[src/rtl/sdram_uart_cmd_pkg.sv]
`default_nettype none
// ============================================================================
// Package  : sdram_uart_cmd_pkg
// Brief    : State encoding, ASCII constants and hex helpers for the UART
//            SDRAM command front-end.
// Revision : 1.0  initial release
// ============================================================================
package sdram_uart_cmd_pkg;

    localparam int c_STATE_W = 3;

    localparam logic [c_STATE_W-1:0] c_ST_IDLE    = 3'd0;
    localparam logic [c_STATE_W-1:0] c_ST_WR_WAIT = 3'd1;
    localparam logic [c_STATE_W-1:0] c_ST_RD_WAIT = 3'd2;
    localparam logic [c_STATE_W-1:0] c_ST_RD_DATA = 3'd3;
    localparam logic [c_STATE_W-1:0] c_ST_TX_HI   = 3'd4;
    localparam logic [c_STATE_W-1:0] c_ST_TX_LO   = 3'd5;
    localparam logic [c_STATE_W-1:0] c_ST_TX_SP   = 3'd6;

    localparam logic [7:0] c_ASCII_AT  = 8'h40;
    localparam logic [7:0] c_ASCII_W   = 8'h77;
    localparam logic [7:0] c_ASCII_R   = 8'h72;
    localparam logic [7:0] c_ASCII_X   = 8'h78;
    localparam logic [7:0] c_ASCII_DOT = 8'h2E;
    localparam logic [7:0] c_ASCII_QM  = 8'h3F;
    localparam logic [7:0] c_ASCII_SP  = 8'h20;

    // Returns {valid, nibble}; accepts both letter cases.
    function automatic logic [4:0] hex_decode(input logic [7:0] b);
        logic [4:0] result;
        result = 5'b0_0000;
        if (b >= 8'h30 && b <= 8'h39) begin
            result = {1'b1, b[3:0]};
        end else if ((b >= 8'h41 && b <= 8'h46) || (b >= 8'h61 && b <= 8'h66)) begin
            result = {1'b1, b[3:0] + 4'd9};
        end
        return result;
    endfunction

    function automatic logic [7:0] nibble_to_ascii(input logic [3:0] n);
        return (n < 4'd10) ? (8'h30 + {4'h0, n}) : (8'h57 + {4'h0, n});
    endfunction

endpackage
`default_nettype wire

[src/rtl/hex_nibble_ascii.sv]
`default_nettype none
// ============================================================================
// Module   : hex_nibble_ascii
// Brief    : Combinational ASCII hex-digit decode and lowercase nibble encode.
// Revision : 1.0  initial release
// ============================================================================
module hex_nibble_ascii
    import sdram_uart_cmd_pkg::*;
(
    input  logic [7:0] i_byte,
    output logic       o_valid,
    output logic [3:0] o_nibble,
    input  logic [3:0] i_nibble,
    output logic [7:0] o_ascii
);

    logic [4:0] w_decoded;

    always_comb begin
        w_decoded = hex_decode(i_byte);
        o_ascii   = nibble_to_ascii(i_nibble);
    end

    assign o_valid  = w_decoded[4];
    assign o_nibble = w_decoded[3:0];

endmodule
`default_nettype wire

[src/rtl/sdram_uart_cmd.sv]
`default_nettype none
// ============================================================================
// Module   : sdram_uart_cmd
// Brief    : ASCII command parser issuing single-byte SDRAM reads/writes and
//            returning read data as hex text to the UART transmit FIFO.
// Revision : 1.0  initial release
// ============================================================================
module sdram_uart_cmd #(
    parameter int ADDR_WIDTH   = 25,
    parameter int TIMEOUT      = 1024,
    parameter int TIMEOUT_BITS = 11
) (
    input  logic                  clk,
    input  logic                  reset,
    input  logic [7:0]            rx_data,
    input  logic                  rx_strobe,
    output logic [7:0]            tx_data,
    output logic                  tx_strobe,
    output logic [ADDR_WIDTH-1:0] sd_wr_addr,
    output logic [7:0]            sd_wr_data,
    output logic                  sd_wr_enable,
    output logic [ADDR_WIDTH-1:0] sd_rd_addr,
    output logic                  sd_rd_enable,
    input  logic [7:0]            sd_rd_data,
    input  logic                  sd_rd_ready,
    input  logic                  sd_busy,
    output logic                  overrun
);

    import sdram_uart_cmd_pkg::*;

    logic [c_STATE_W-1:0]    r_state_q,     w_state_d;
    logic [ADDR_WIDTH-1:0]   r_acc_q,       w_acc_d;
    logic [ADDR_WIDTH-1:0]   r_addr_q,      w_addr_d;
    logic [7:0]              r_wdata_q,     w_wdata_d;
    logic [7:0]              r_rdata_q,     w_rdata_d;
    logic [TIMEOUT_BITS-1:0] r_timer_q,     w_timer_d;
    logic [7:0]              r_tx_data_q,   w_tx_data_d;
    logic                    r_tx_strobe_q, w_tx_strobe_d;
    logic [ADDR_WIDTH-1:0]   r_wr_addr_q,   w_wr_addr_d;
    logic [7:0]              r_wr_data_q,   w_wr_data_d;
    logic                    r_wr_en_q,     w_wr_en_d;
    logic [ADDR_WIDTH-1:0]   r_rd_addr_q,   w_rd_addr_d;
    logic                    r_rd_en_q,     w_rd_en_d;
    logic                    r_overrun_q,   w_overrun_d;

    logic       w_rx_hex_valid;
    logic [3:0] w_rx_nibble;
    logic [3:0] w_tx_nibble;
    logic [7:0] w_tx_ascii;
    logic       w_timer_done;

    assign w_tx_nibble  = (r_state_q == c_ST_TX_HI) ? r_rdata_q[7:4] : r_rdata_q[3:0];
    assign w_timer_done = (r_timer_q == TIMEOUT_BITS'(TIMEOUT - 1));

    hex_nibble_ascii u_hex (
        .i_byte   (rx_data),
        .o_valid  (w_rx_hex_valid),
        .o_nibble (w_rx_nibble),
        .i_nibble (w_tx_nibble),
        .o_ascii  (w_tx_ascii)
    );

    always_ff @(posedge clk) begin
        if (reset) begin
            r_state_q     <= c_ST_IDLE;
            r_acc_q       <= '0;
            r_addr_q      <= '0;
            r_wdata_q     <= '0;
            r_rdata_q     <= '0;
            r_timer_q     <= '0;
            r_tx_data_q   <= '0;
            r_tx_strobe_q <= 1'b0;
            r_wr_addr_q   <= '0;
            r_wr_data_q   <= '0;
            r_wr_en_q     <= 1'b0;
            r_rd_addr_q   <= '0;
            r_rd_en_q     <= 1'b0;
            r_overrun_q   <= 1'b0;
        end else begin
            r_state_q     <= w_state_d;
            r_acc_q       <= w_acc_d;
            r_addr_q      <= w_addr_d;
            r_wdata_q     <= w_wdata_d;
            r_rdata_q     <= w_rdata_d;
            r_timer_q     <= w_timer_d;
            r_tx_data_q   <= w_tx_data_d;
            r_tx_strobe_q <= w_tx_strobe_d;
            r_wr_addr_q   <= w_wr_addr_d;
            r_wr_data_q   <= w_wr_data_d;
            r_wr_en_q     <= w_wr_en_d;
            r_rd_addr_q   <= w_rd_addr_d;
            r_rd_en_q     <= w_rd_en_d;
            r_overrun_q   <= w_overrun_d;
        end
    end

    always_comb begin
        w_state_d = r_state_q;
        case (r_state_q)
            c_ST_IDLE: begin
                if (rx_strobe && !w_rx_hex_valid) begin
                    if (rx_data == c_ASCII_W) begin
                        w_state_d = c_ST_WR_WAIT;
                    end else if (rx_data == c_ASCII_R) begin
                        w_state_d = c_ST_RD_WAIT;
                    end
                end
            end
            c_ST_WR_WAIT: if (!sd_busy) w_state_d = c_ST_IDLE;
            c_ST_RD_WAIT: if (!sd_busy) w_state_d = c_ST_RD_DATA;
            c_ST_RD_DATA: begin
                if (sd_rd_ready) begin
                    w_state_d = c_ST_TX_HI;
                end else if (w_timer_done) begin
                    w_state_d = c_ST_IDLE;
                end
            end
            c_ST_TX_HI: w_state_d = c_ST_TX_LO;
            c_ST_TX_LO: w_state_d = c_ST_TX_SP;
            c_ST_TX_SP: w_state_d = c_ST_IDLE;
            default:    w_state_d = c_ST_IDLE;
        endcase
    end

    // Strobes default low so every request and tx push is a single cycle.
    always_comb begin
        w_acc_d       = r_acc_q;
        w_addr_d      = r_addr_q;
        w_wdata_d     = r_wdata_q;
        w_rdata_d     = r_rdata_q;
        w_timer_d     = r_timer_q;
        w_tx_data_d   = r_tx_data_q;
        w_tx_strobe_d = 1'b0;
        w_wr_addr_d   = r_wr_addr_q;
        w_wr_data_d   = r_wr_data_q;
        w_wr_en_d     = 1'b0;
        w_rd_addr_d   = r_rd_addr_q;
        w_rd_en_d     = 1'b0;
        w_overrun_d   = r_overrun_q | (rx_strobe && (r_state_q != c_ST_IDLE));

        case (r_state_q)
            c_ST_IDLE: begin
                if (rx_strobe) begin
                    if (w_rx_hex_valid) begin
                        w_acc_d = {r_acc_q[ADDR_WIDTH-5:0], w_rx_nibble};
                    end else if (rx_data == c_ASCII_AT) begin
                        w_addr_d = r_acc_q;
                        w_acc_d  = '0;
                    end else if (rx_data == c_ASCII_X) begin
                        w_acc_d = '0;
                    end else if (rx_data == c_ASCII_W) begin
                        w_wdata_d = r_acc_q[7:0];
                        w_acc_d   = '0;
                    end
                end
            end
            c_ST_WR_WAIT: begin
                if (!sd_busy) begin
                    w_wr_en_d     = 1'b1;
                    w_wr_addr_d   = r_addr_q;
                    w_wr_data_d   = r_wdata_q;
                    w_addr_d      = r_addr_q + ADDR_WIDTH'(1);
                    w_tx_data_d   = c_ASCII_DOT;
                    w_tx_strobe_d = 1'b1;
                end
            end
            c_ST_RD_WAIT: begin
                if (!sd_busy) begin
                    w_rd_en_d   = 1'b1;
                    w_rd_addr_d = r_addr_q;
                    w_timer_d   = '0;
                end
            end
            c_ST_RD_DATA: begin
                if (sd_rd_ready) begin
                    w_rdata_d = sd_rd_data;
                    w_addr_d  = r_addr_q + ADDR_WIDTH'(1);
                end else if (w_timer_done) begin
                    w_tx_data_d   = c_ASCII_QM;
                    w_tx_strobe_d = 1'b1;
                end else begin
                    w_timer_d = r_timer_q + TIMEOUT_BITS'(1);
                end
            end
            c_ST_TX_HI, c_ST_TX_LO: begin
                w_tx_data_d   = w_tx_ascii;
                w_tx_strobe_d = 1'b1;
            end
            c_ST_TX_SP: begin
                w_tx_data_d   = c_ASCII_SP;
                w_tx_strobe_d = 1'b1;
            end
            default: begin
            end
        endcase
    end

    assign tx_data      = r_tx_data_q;
    assign tx_strobe    = r_tx_strobe_q;
    assign sd_wr_addr   = r_wr_addr_q;
    assign sd_wr_data   = r_wr_data_q;
    assign sd_wr_enable = r_wr_en_q;
    assign sd_rd_addr   = r_rd_addr_q;
    assign sd_rd_enable = r_rd_en_q;
    assign overrun      = r_overrun_q;

endmodule
`default_nettype wire

[config.mk]
export PLATFORM = asap7
export DESIGN_NAME = sdram_uart_cmd
export DESIGN_NICKNAME = d
export VERILOG_FILES = /design/src/rtl/sdram_uart_cmd_pkg.sv /design/src/rtl/hex_nibble_ascii.sv /design/src/rtl/sdram_uart_cmd.sv
export SDC_FILE = /design/constraint.sdc
export NUM_CORES = 1
export LEC_CHECK = 0
export ABC_AREA = 1
export BUFFER_PORTS_ARGS = -buffer_cell BUFx2_ASAP7_75t_R
export CELL_PAD_IN_SITES_DETAIL_PLACEMENT = 0
export CELL_PAD_IN_SITES_GLOBAL_PLACEMENT = 1
export CORE_ASPECT_RATIO = 0.8
export CORE_MARGIN = 1
export CORE_UTILIZATION = 43
export CORNER = TC
export CTS_BUF_LIST = BUFx2_ASAP7_75t_R BUFx4_ASAP7_75t_R BUFx8_ASAP7_75t_R
export CTS_CLUSTER_DIAMETER = 15
export DETAILED_ROUTE_END_ITERATION = 16
export GPL_ROUTABILITY_DRIVEN = 0
export GPL_TIMING_DRIVEN = 0
export PLACE_DENSITY = 0.9
export SLEW_MARGIN = 30
export SYNTH_ARGS = -nofsm -noshare
export SYNTH_HDL_FRONTEND = slang
export SYNTH_HIERARCHICAL = 1
export SYNTH_MINIMUM_KEEP_SIZE = 0
export SYNTH_SLANG_ARGS = --single-unit
export TNS_END_PERCENT = 30
[constraint.sdc]
# times in ps, capacitances in fF
create_clock -name clk -period 390 [get_ports clk]
set_clock_uncertainty 15 [all_clocks]
set_input_delay 97.5 -clock clk [delete_from_list [all_inputs] [get_ports clk]]
set_output_delay 97.5 -clock clk [all_outputs]
set_load 3 [all_outputs]
==> results.txt, run 1 <==
- The run finished with clean final reports.
- Clock power frac: roughly 44%
* Delay of the slowest critical-path stage: around 31 ps
- Of the total synthesized cell area, the portion taken by AND, OR, NAND and NOR gates is 27.9%.
- Diode count: 0
* Net count of the mapped netlist: 1061
- Area growth from synthesis to final layout: 14.0%
- Via count of the first global-routing pass: 7808
- Sequential cells burn 49.7% of the power.
- Yosys printed 33 warnings.
- Starting density of the core: 44.1%
- Post-Route Setup TNS: 0 ps
- In this design, the critical path's most frequently occurring cell is NAND2x1_ASAP7_75t_R.
- Fraction of the cycle the final worst path needs: between 90% and 100%
- Depth of the CTS H-tree: 4
* Vertical die dimension: 17.2 um
- Leading cell types by total area after synthesis: DFFHQNx1_ASAP7_75t_R (35%), NAND2x1_ASAP7_75t_R (9.1%), NOR2x1_ASAP7_75t_R (7.9%), OA21x2_ASAP7_75t_R (6.4%), AOI21x1_ASAP7_75t_R (6.1%)
- Post-synthesis share of cell area spent on full adders, half adders and majority gates: 0%
* Number of DRC markers after the initial detailed-route iteration: 176
- Internal portion of total power: between 600 and 700 uW
* Share of the synthesized netlist area taken by xor and xnor gates: 1.83%
- The longest clock path from root to sink contains 2 buffers.
* Average detailed-routed wire length per instance: 1.91 um
- The layout has approximately 1500 filler cells.
- Cell Pwr Density: between 6000 and 7000 nW/um2
- The critical path is of the in2reg type.
- Count of pins over their slew limit: 0
- Of all nets on the critical path, the largest fanout is 10.
* DRC viols: 0
- Final Hold Viols: 0
* GRT Overall Usage: 8.30%
* Placed cell areas: 134 um2
* Largest voltage drop on the vdd net: 3030 uV
- Number of rows created at floorplan: 55
- Post-Synthesis Mean Instance Area: approximately 0.12 um2
- WL M4: 208 um
* Final Instance Area: 141 um2
- Setup repair after global routing missed its margin: no
* Number of distinct library cells after synthesis: 35
- The total area inside the core boundary comes to 281 um2.
- Traced cell by cell, the critical path runs through BUFx2, BUFx12f, OAI21x1, NAND2x1, NAND2x1, BUFx6f, INVx3, NAND2x2, NAND2x2, NAND3x1, NOR2x2, INVx3, BUFx6f, NAND2x1, AOI21x1.
- The die covers 360 um2.
- Clock-pin slew of the registers on the worst-case setup and hold paths: 23 ps
* Cell count after synthesis: ~1000
* Net switching power of the design: around 270 uW
* Max_cap viols: 0
- Port Buf Inserts: 89
- The HPWL after detailed placement is 1900 um.
* Post-synth top area cell: DFFHQNx1_ASAP7_75t_R
* Cell with the largest stage delay on the worst path: NAND3x1_ASAP7_75t_R
- STA classifies the critical path endpoint as a flip-flop.
- For this run, the register share of the synthesized area comes to 35.4%.
- Entering global routing, the biggest net connects 19 pins.
* Global route total overflow: 0
- The smallest clock period supported by the final layout is computed as 377 ps.
* Routed wire length on M3: 1050 um
- In the final design database the tool counted 1170 nets.
* Clock tree from TritonCTS: done
- Count of vias placed by the detailed router: 8562
* Worst EP arrival: between 400 and 500 ps
- Synthesized flop and latch total: 150
* TritonCTS Sinks: 150
- Net switching is between 20% and 30% of the power.
- After detailed routing, the number of vias per cell comes to ~6.7.
* Fraction of final layout cells sized beyond drive strength 1: 31.6%
* Final core occ: between 50% and 60%
- Across all hold checks on the routed design, the worst slack comes to 35.5 ps.
* Insertion delay to the later sink of the worst-skew pair: 82 ps
- Hold Path Class: in2reg
- STA classifies the critical path startpoint as an input pin.
- For this design the static power due to leakage is 138 nW.
- Combinational cells account for 6.4% of the total power.
* Post-Route WL: 2430 um
- Based on the critical path, the design can be clocked at up to 2650 MHz.
- Setup violations remaining at the end of the flow were counted as 0.
- Measured along the x axis, the die boundary spans 21.0 um.
- At the worst endpoint, the required time is 436 ps.
- The mapped netlist covers around 120 um2.
- Largest family of logic cells by synthesized area: simple AND/OR/NAND/NOR gates
* Antenna viol nets, final: 0
- Share of Yosys cell area claimed by the top area cell type: 35.4%
- Normalized max-slew margin: 74.2%
- Fraction of the mapped netlist area in compound gates: 24.8%
- In this run the clock root is driven by a BUFx4_ASAP7_75t_R.
- The first global-routing pass estimated 3880 um of wire.
- Pin slew with the least headroom to its limit: roughly 80 ps
- DR pass1 iterations: 3
- 91 I/O pins were placed.
* Number of CTS-inserted buffers: 17
- In the final routing, the length of wire on M2 measures 1130 um.
==> layout by cell type, fill, tap and decap left out, types with 3 or more instances in the layout <==
cell / Yosys / final
AND2x2_ASAP7_75t_R: 48 / 48
AND3x1_ASAP7_75t_R: 23 / 23
AO21x1_ASAP7_75t_R: 45 / 45
AOI211x1_ASAP7_75t_R: 6 / 6
AOI21x1_ASAP7_75t_R: 65 / 65
BUFx2_ASAP7_75t_R: 40 / 129
BUFx3_ASAP7_75t_R: 8 / 6
BUFx6f_ASAP7_75t_R: 6 / 8
BUFx8_ASAP7_75t_R: 0 / 16
CKINVDCx5p33_ASAP7_75t_R: 0 / 4
DFFHQNx1_ASAP7_75t_R: 150 / 150
INVx1_ASAP7_75t_R: 166 / 165
INVx2_ASAP7_75t_R: 6 / 5
INVx5_ASAP7_75t_R: 1 / 3
NAND2x1_ASAP7_75t_R: 129 / 127
NAND2x2_ASAP7_75t_R: 6 / 8
NAND3x1_ASAP7_75t_R: 14 / 14
NOR2x1_ASAP7_75t_R: 111 / 111
NOR2x2_ASAP7_75t_R: 4 / 4
NOR3x1_ASAP7_75t_R: 10 / 10
OA211x2_ASAP7_75t_R: 26 / 26
OA21x2_ASAP7_75t_R: 78 / 78
OAI21x1_ASAP7_75t_R: 58 / 58
OR3x1_ASAP7_75t_R: 12 / 12
XOR2x2_ASAP7_75t_R: 11 / 11
==> worst paths after layout <==
check                        startpoint                    endpoint  slack (ps)  cells past startpoint
max reg2reg   r_state_q[0]$_SDFFE_PP0P_   r_timer_q[0]$_SDFFE_PP0P_          42                      9
min reg2reg  sd_wr_data[0]$_SDFFE_PP0P_  sd_wr_data[0]$_SDFFE_PP0P_          38                      1
max                          rx_data[1]   r_addr_q[17]$_SDFFE_PP0P_          13                     15
min                       sd_rd_data[7]   r_rdata_q[7]$_SDFFE_PP0P_          35                      3
==> power groups by stage <==
| stage | Combinational, mW | Sequential, mW | Clock (mW) |
|---|---|---|---|
| global placement | 0.0594 | 0.479 | 0 |
| finish | 0.0596 | 0.460 | 0.406 |
| CTS | 0.0599 | 0.460 | 0.409 |
| detailed placement | 0.0598 | 0.479 | 0 |
| global route | 0.0625 | 0.460 | 0.422 |
| floorplan | 0.0481 | 0.478 | 0 |
==> layout make-up <==
type                    instances  area, um2  area share, %
well taps                     110       3.21           2.28
plain buffers                  56       5.15           3.65
flip-flops and latches        150       43.7           31.0
clock buffers                  17       2.90           2.06
inverters                     174       7.84           5.56
repair buffers                 90       6.58           4.66
clock inverters                15       4.02           2.85
multi-input cells             658       67.4           47.8
tie cells                       2     0.0875         0.0621
==> what timing repair did <==
action	4_1_cts	5_1_grt
gates resized for setup	0	0
endpoints found under the setup margin	0	18
setup buffers	0	1
hold endpoints to repair	0	0
hold buffers	0	0
==> cell usage after synthesis, drive strengths merged <==
| cell type | number |
|---|---|
| OA211 | 26 |
| NOR2 | 115 |
| OR2 | 2 |
| TIEHI | 1 |
| XNOR2 | 2 |
| AND4 | 2 |
| XOR2 | 12 |
| NOR3 | 10 |
| DFFHQN | 150 |
| OA21 | 78 |
| OR3 | 12 |
| AND3 | 23 |
| OR4 | 2 |
| NAND3 | 15 |
| AOI22 | 2 |
| AOI21 | 65 |
| AOI211 | 6 |
| INV | 174 |
| TIELO | 1 |
| BUF | 56 |
| AND2 | 48 |
| OAI21 | 58 |
| AO21 | 45 |
| NAND2 | 135 |
==> cells by family after synthesis <==
family,count (synthesis)
AND/OR/NAND/NOR,364
buffers and inverters,230
other,2
flip-flops,150
XOR/XNOR,14
AO/OA/AOI/OAI,280
==> flip-flops by register name, summed over array words and instances, names as in the netlist <==
register / count
sd_wr_data: 8
sd_rd_enable: 1
r_acc_q: 25
r_state_q: 3
tx_data: 8
sd_wr_addr: 25
sd_wr_enable: 1
sd_rd_addr: 25
overrun: 1
r_wdata_q: 8
r_rdata_q: 8
tx_strobe: 1
r_addr_q: 25
r_timer_q: 11
==> stage by stage <==
stage,cells,power (mW),worst slack [ps]
after floorplan,1040,0.526,-20.2
after global placement,1239,0.538,-78.3
after detailed placement,1239,0.539,-80.8
after CTS,1271,0.929,3.72
after global routing,1272,0.944,3.22
final,1272,0.925,13.3
==> layer usage <==
| metal | part of all wire (%) | track usage (%) |
|---|---|---|
| M7 | 0 | 0 |
| M3 | 43 | 14.5 |
| M6 | 0 | 0 |
| M2 | 46 | 22.3 |
| M4 | 8.6 | 2.24 |
| M5 | 1.8 | 1.69 |
==> critical path: cells and delay by family <==
family | cells | cell delay [ps]
AO/OA/AOI/OAI | 2 | 40
AND/OR/NAND/NOR | 7 | 151
buffers and inverters | 6 | 127
Power figures use the tool's default switching activity.
==> inputs of run 2 (changes only) <==
- CTS_CLUSTER_DIAMETER: 15 -> 8
- MAX_ROUTING_LAYER: unset -> M5
==> results.txt, run 2 (synthesis results as in run 1) <==
* Final Hold Viols: 0 (unchanged)
- CTS Root Cell: BUFx4_ASAP7_75t_R (unchanged)
- The worst hold margin is 35.6 ps (was 35.5 ps).
* Wire length of the first global-routing pass: 3880 um (about the same)
- The startpoint of the worst hold path is sd_rd_data[7] (unchanged).
- Number of rows created at floorplan: 55 (unchanged)
- The average vias per placed instance came to 6.68 (was 6.73).
- The type of the most critical hold path is in2reg (unchanged).
- The final period demand of the worst path was 377 ps (about the same).
* Cell Pwr Density: 6560 nW/um2 (about the same)
* Starting density of the core: 44.1% (unchanged)
- The number of iterations in the first detailed-routing pass is 3 (unchanged).
- The reg-to-reg critical path endpoint is r_timer_q[0]$_SDFFE_PP0P_ (unchanged).
* Pin slew with the least headroom to its limit: 81.9 ps (was 82.4 ps)
- Post-CTS repair timing setup buffer count: 0 (unchanged)
- Die X: 21.0 um (unchanged)
- The die height was 17.2 um (unchanged).
- Maximum number of pins on one net before global-route repair: 19 (unchanged)
- The antenna diode instance count is 0 (unchanged).
- Maximum frequency from static timing analysis: 2650 MHz (about the same)
- Clock tree from TritonCTS: done (unchanged)
- Max_cap viols: 0 (unchanged)
- Leading cell type in the layout, fill and taps excluded: INVx1_ASAP7_75t_R (unchanged)
- Overall power of the completed layout: 925 uW (about the same)
* Worst EP arrival: 423 ps (about the same)
* Cell Count, Final, Fillers Out: 1272 (unchanged)
* Average detailed-routed wire length per instance: 1.90 um (was 1.91 um)
- Number of I/O pins: 91 (unchanged)
- Antenna viol nets, final: 0 (unchanged)
* Normalized max-slew margin: 74.4% (was 74.2%)
- Cts-stage hold buffer count: 0 (unchanged)
- The number of cells upsized or downsized after cts was 0 (unchanged).
- The total wire length came to 2420 um (was 2430 um).
- The slack of the worst reg-to-reg path was 42 ps (about the same).
* GRT Overall Usage: 10.8% (was 8.30%)
- The total placed cells including tap cells came to 1239 (unchanged).
* Post-Place Setup Slack: -80.9 ps (was -80.8 ps)
- Status: completed (unchanged)
- The standby leakage power was 138 nW (unchanged).
- The maximum buffer depth of the clock tree came to 2 (unchanged).
- Final core occ: 50.2% (unchanged)
- Setup repair after global routing missed its margin: no (unchanged)
- Hold-critical path endpoint: r_rdata_q[7]$_SDFFE_PP0P_ (unchanged)
* Worst-path maximum fanout: 10 (unchanged)
* DRC viols: 0 (unchanged)
- Insertion delay to the later sink of the worst-skew pair: 82 ps (about the same)
- TritonCTS Sinks: 150 (unchanged)
- Cell depth of the worst flop-to-flop path: 11 (was 9)
- The share of final-layout standard cells stronger than drive strength 1 came to 31.6% (unchanged).
- Number of cells on the worst hold path: 3 (unchanged)
- The die outline area was 360 um2 (unchanged).
* Area growth from synthesis to final layout: 14.0% (unchanged)
- Area taken by multi-input logic gates: 67.4 um2 (unchanged)
- The total of buffers placed on input and output ports was 89 (unchanged).
* Largest voltage drop on the vdd net: 3030 uV (about the same)
- Clock-pin slew of the registers on the worst-case setup and hold paths: 24 ps (was 23 ps)
- The worst-path cell with the longest stage delay was NAND3x1_ASAP7_75t_R (unchanged).
- Number of buffers and inverters on the critical path: 6 (unchanged)
- The critical path class is in2reg (unchanged).
- Count of pins over their slew limit: 0 (unchanged)
- R2r startpoint: r_state_q[2]$_SDFFE_PP0P_ (was r_state_q[0]$_SDFFE_PP0P_)
* Delay of the slowest critical-path stage: 30 ps (was 31 ps)
- The ratio of final minimum period to clock period came to 96.7% (was 96.6%).
- Sequence of cells on the critical path: BUFx2, BUFx12f, OAI21x1, NAND2x1, NAND2x1, BUFx6f, INVx3, NAND2x2, NAND2x2, NAND3x1, NOR2x2, INVx3, BUFx6f, NAND2x1, AOI21x1 (unchanged).
- Type of destination of the critical path: flip-flop (unchanged)
* Family with the most delay on the worst path: simple AND/OR/NAND/NOR gates (unchanged)
* Seq. cell area: 43.7 um2 (unchanged)
- The TritonCTS buffer count was 17 (unchanged).
- Startpoint type of the worst setup path: input pin (unchanged)
- The via count of the routed design came to 8502 (was 8562).
- The required time at the worst-slack endpoint was 436 ps (about the same).
- The cell type with the highest occurrence count on the critical path is NAND2x1_ASAP7_75t_R (unchanged).
* Number of DRC markers after the initial detailed-route iteration: 164 (was 176)
- The number of nets in the final layout was 1170 (unchanged).
- The final worst setup slack was 13.0 ps (was 13.3 ps).
- The via count of the first global-routing pass came to 7802 (was 7808).
* Depth of the CTS H-tree: 4 (unchanged)
* Post-detail-place hpwl: 1900 um (unchanged)
- The number of filler cells placed in the layout is 1450 (unchanged).
- Most frequent cells in the layout: INVx1_ASAP7_75t_R (165), DFFHQNx1_ASAP7_75t_R (150), BUFx2_ASAP7_75t_R (129), NAND2x1_ASAP7_75t_R (127), NOR2x1_ASAP7_75t_R (111) (unchanged)
* CORE AREA: 281 um2 (unchanged)
* Global route total overflow: 0 (unchanged)
- Final count of negative-setup-slack endpoints: 0 (unchanged)
[run 2: cell counts in the layout (fill, tap and decap cells not counted)]
No cell type changed its count.
[run 2: worst max path at each step]
stage	startpoint	to	slack, ps	cells after the start
after floorplan	rx_data[1]	r_addr_q[0]$_SDFFE_PP0P_	-20	14
after global placement	rx_data[1]	r_addr_q[17]$_SDFFE_PP0P_	-79	15
after detailed placement	rx_data[1]	r_addr_q[0]$_SDFFE_PP0P_	-81	15
after CTS	rx_data[1]	r_addr_q[17]$_SDFFE_PP0P_	4	15
after global routing	rx_data[1]	r_addr_q[0]$_SDFFE_PP0P_	3	15
final	rx_data[1]	r_addr_q[17]$_SDFFE_PP0P_	13	15
[run 2: layer usage]
layer  global-route usage, %  wire [um]
M5                      1.63         41
M4                      2.06        200
M6                         -          0
M3                      14.5       1040
M2                      22.5       1140
M7                         -          0
[run 2: worst reg2reg max path: stages (launching register included)]
cell	delay, ps
DFFHQNx1_ASAP7_75t_R	56
BUFx6f_ASAP7_75t_R	27
INVx5_ASAP7_75t_R	13
NOR2x2_ASAP7_75t_R	17
NAND2x2_ASAP7_75t_R	34
INVx4_ASAP7_75t_R	27
NAND2x2_ASAP7_75t_R	22
NAND2x1_ASAP7_75t_R	12
AOI21x1_ASAP7_75t_R	38
INVx2_ASAP7_75t_R	32
AND2x2_ASAP7_75t_R	29
NOR2x1_ASAP7_75t_R	11
[run 2: final cells by class]
cell class / instances / share of cell area [%]
multi-input combinational: 658 / 47.8
sequential: 150 / 31.0
inverter: 174 / 5.56
timing repair buffer: 90 / 4.66
buffer: 56 / 3.65
clock inverter: 15 / 2.85
tap: 110 / 2.28
clock buffer: 17 / 2.06
tie: 2 / 0.0621
[run 2: stage by stage]
step                      TNS, ps  area, um2
after floorplan              -350        124
after detailed placement    -1958        134
after global routing            0        141
final                           0        141
after global placement      -1861        134
after CTS                       0        141
[run 2: report_power, final]
group	internal (mW)	switching, mW
Combinational	0.0213	0.0382
Sequential	0.458	0.00192
Clock	0.176	0.230
Total	0.655	0.270
==> inputs of run 3 (changes only) <==
- RECOVER_POWER: unset -> 50
==> results.txt, run 3 (synthesis results as in run 1) <==
* Placed cell areas: 134 um2 (unchanged)
- Required @ worst endpoint: 436 ps (about the same)
- The worst-margin pin slew came to 82.4 ps (was 81.9 ps).
* Post-Route WL: 2420 um (about the same)
- Final core occ: 50.2% (about the same)
- The post-route antenna net violation count came to 0 (unchanged).
- Die X: 21.0 um (unchanged)
- The row count is 55 (unchanged).
* Count of pins over their slew limit: 0 (unchanged)
* Worst Hold Slack: 35.4 ps (was 35.6 ps)
- The TritonCTS sink count was 150 (unchanged).
- Hold-critical path endpoint: r_rdata_q[7]$_SDFFE_PP0P_ (unchanged)
- Overall power of the completed layout: 925 uW (about the same)
- The number of DRC markers in iteration 0 came to 164 (unchanged).
- Leakage power: 138 nW (about the same)
* Global route total overflow: 0 (unchanged)
- Hold Path Class: in2reg (unchanged)
- Normalized max-slew margin: 74.2% (was 74.4%)
- Port Buf Inserts: 89 (unchanged)
- The critical path class was in2reg (unchanged).
- The slack of the worst reg-to-reg path came to 18 ps (was 42 ps).
- The final-report setup violation count was 0 (unchanged).
* # resized after CTS: 0 (unchanged)
- The average vias per placed instance is 6.67 (was 6.68).
- Maximum frequency from static timing analysis: 2650 MHz (about the same)
- The CTS root buffer is BUFx4_ASAP7_75t_R (unchanged).
- Clock-pin slew of the registers on the worst-case setup and hold paths: 23 ps (was 24 ps)
- Number of cells on the worst hold path: 3 (unchanged)
- Post-Place Setup Slack: -80.9 ps (unchanged)
- Cells after DPL: 1239 (unchanged)
- GRT Overall Usage: 10.8% (unchanged)
* Fraction of final layout cells sized beyond drive strength 1: 31.4% (was 31.6%)
- Status: completed (unchanged).
- The latest clock arrival within the worst-skew pair is 82 ps (about the same).
- The final period demand of the worst path was 378 ps (was 377 ps).
- DRC viols: 0 (unchanged)
- Count of vias placed by the detailed router: 8484 (was 8502)
- Leading cell type in the layout, fill and taps excluded: INVx1_ASAP7_75t_R (unchanged)
- The areal power density over the cells came to 6570 nW/um2 (was 6560 nW/um2).
- The antenna diode instance count was 0 (unchanged).
- Number of buffers between clock root and the deepest sink: 2 (unchanged)
* Depth of the CTS H-tree: 4 (unchanged)
- R2r startpoint: r_state_q[2]$_SDFFE_PP0P_ (unchanged)
* Worst EP arrival: 424 ps (was 423 ps)
- Area growth from synthesis to final layout: 13.9% (was 14.0%)
- Setup repair after global routing missed its margin: no (unchanged)
- The HPWL after detailed placement was 1900 um (unchanged).
- Most frequent cells in the layout: INVx1_ASAP7_75t_R (166), DFFHQNx1_ASAP7_75t_R (150), BUFx2_ASAP7_75t_R (131), NAND2x1_ASAP7_75t_R (127), NOR2x1_ASAP7_75t_R (112) (was INVx1_ASAP7_75t_R (165), DFFHQNx1_ASAP7_75t_R (150), BUFx2_ASAP7_75t_R (129), NAND2x1_ASAP7_75t_R (127), NOR2x1_ASAP7_75t_R (111)).
- The die outline area is 360 um2 (unchanged).
- The maximum number of pins on one net before global-route repair is 19 (unchanged).
* Worst-path maximum fanout: 10 (unchanged)
- The number of nets in the final layout came to 1170 (unchanged).
- Via count of the first global-routing pass: 7802 (unchanged)
* Setup slack after layout: 12.5 ps (was 13.0 ps)
- The number of iterations in the first detailed-routing pass is 3 (unchanged).
- Post-Route Setup TNS: 0 ps (unchanged)
- The die height is 17.2 um (unchanged).
* Starting density of the core: 44.1% (unchanged)
- Fraction of the cycle the final worst path needs: 96.8% (was 96.7%)
- The wire length of the first global-routing pass was 3880 um (unchanged).
- The detail-routed net length per standard cell came to 1.90 um (about the same).
* Worst r2r dst: r_timer_q[0]$_SDFFE_PP0P_ (unchanged)
- Cell Count, Final, Fillers Out: 1272 (unchanged)
- The number of failing hold endpoints at the final stage came to 0 (unchanged).
- Final Instance Area: 141 um2 (about the same)
* Hold wc startpoint: sd_rd_data[7] (unchanged)
- The path depth of the worst reg2reg path came to 11 (unchanged).
- The count of maximum capacitance violations came to 0 (unchanged).
* Clock tree from TritonCTS: done (unchanged)
- CORE AREA: 281 um2 (unchanged)
- Largest voltage drop on the vdd net: 3020 uV (was 3030 uV)
* Type of destination of the critical path: flip-flop (unchanged)
- The TritonCTS buffer count is 17 (unchanged).
* Number of I/O pins: 91 (unchanged)
- The type of element launching the critical path is an input pin (unchanged).
-- run 3: cell count changes in the layout (fill, tap and decap cells not counted) --
cell | previous run | this run
BUFx2_ASAP7_75t_R | 129 | 131
BUFx3_ASAP7_75t_R | 6 | 5
BUFx6f_ASAP7_75t_R | 8 | 7
INVx1_ASAP7_75t_R | 165 | 166
INVx2_ASAP7_75t_R | 5 | 4
NOR2x1_ASAP7_75t_R | 111 | 112
NOR2x2_ASAP7_75t_R | 4 | 3
-- run 3: area by class of cell --
type / instances / area, um2
Fill cell: 1453 / 140
Multi-Input combinational cell: 658 / 67.4
Sequential cell: 150 / 43.7
Inverter: 174 / 7.83
Timing Repair Buffer: 90 / 6.58
Buffer: 56 / 5.06
Clock inverter: 15 / 4.02
Tap cell: 110 / 3.21
Clock buffer: 17 / 2.90
Tie cell: 2 / 0.0875
-- run 3: metal layers --
layer  wire length, um  share of wire [%]  GRT usage (%)  vias up
M1                   -                  -              -     3494
M2                1140                 47           22.5     4539
M3                1040                 43           14.5      394
M4                 198                8.2           2.06       57
M5                  40                1.7           1.63        0
M6                   0                  0              -        0
M7                   0                  0              -        -
-- run 3: what timing repair did --
| item | 4_1_cts | 5_1_grt |
|---|---|---|
| hold endpoints to repair | 0 | 0 |
| setup buffers | 0 | 1 |
| setup endpoints to repair | 0 | 18 |
| hold buffers | 0 | 0 |
-- run 3: worst max path at each step --
stage / from / endpoint / slack (ps) / cells past startpoint
finish: rx_data[1] / r_addr_q[17]$_SDFFE_PP0P_ / 12 / 15
global route: rx_data[1] / r_addr_q[0]$_SDFFE_PP0P_ / 3 / 15
CTS: rx_data[1] / r_addr_q[17]$_SDFFE_PP0P_ / 4 / 15
detailed placement: rx_data[1] / r_addr_q[0]$_SDFFE_PP0P_ / -81 / 15
global placement: rx_data[1] / r_addr_q[17]$_SDFFE_PP0P_ / -79 / 15
floorplan: rx_data[1] / r_addr_q[0]$_SDFFE_PP0P_ / -20 / 14
-- run 3: power breakdown --
part / internal, mW / switching [mW] / total, mW
combinational: 0.0213 / 0.0382 / 0.0596
sequential: 0.458 / 0.00191 / 0.460
clock: 0.176 / 0.230 / 0.406
total: 0.655 / 0.270 / 0.925
-- run 3: worst max-delay path, stage by stage --
cell	delay (ps)
BUFx2_ASAP7_75t_R	24
BUFx12f_ASAP7_75t_R	23
OAI21x1_ASAP7_75t_R	28
NAND2x1_ASAP7_75t_R	22
NAND2x1_ASAP7_75t_R	18
BUFx6f_ASAP7_75t_R	25
INVx3_ASAP7_75t_R	9
NAND2x2_ASAP7_75t_R	25
NAND2x2_ASAP7_75t_R	19
NAND3x1_ASAP7_75t_R	31
NOR2x2_ASAP7_75t_R	22
INVx3_ASAP7_75t_R	18
BUFx6f_ASAP7_75t_R	28
NAND2x1_ASAP7_75t_R	14
AOI21x1_ASAP7_75t_R	12
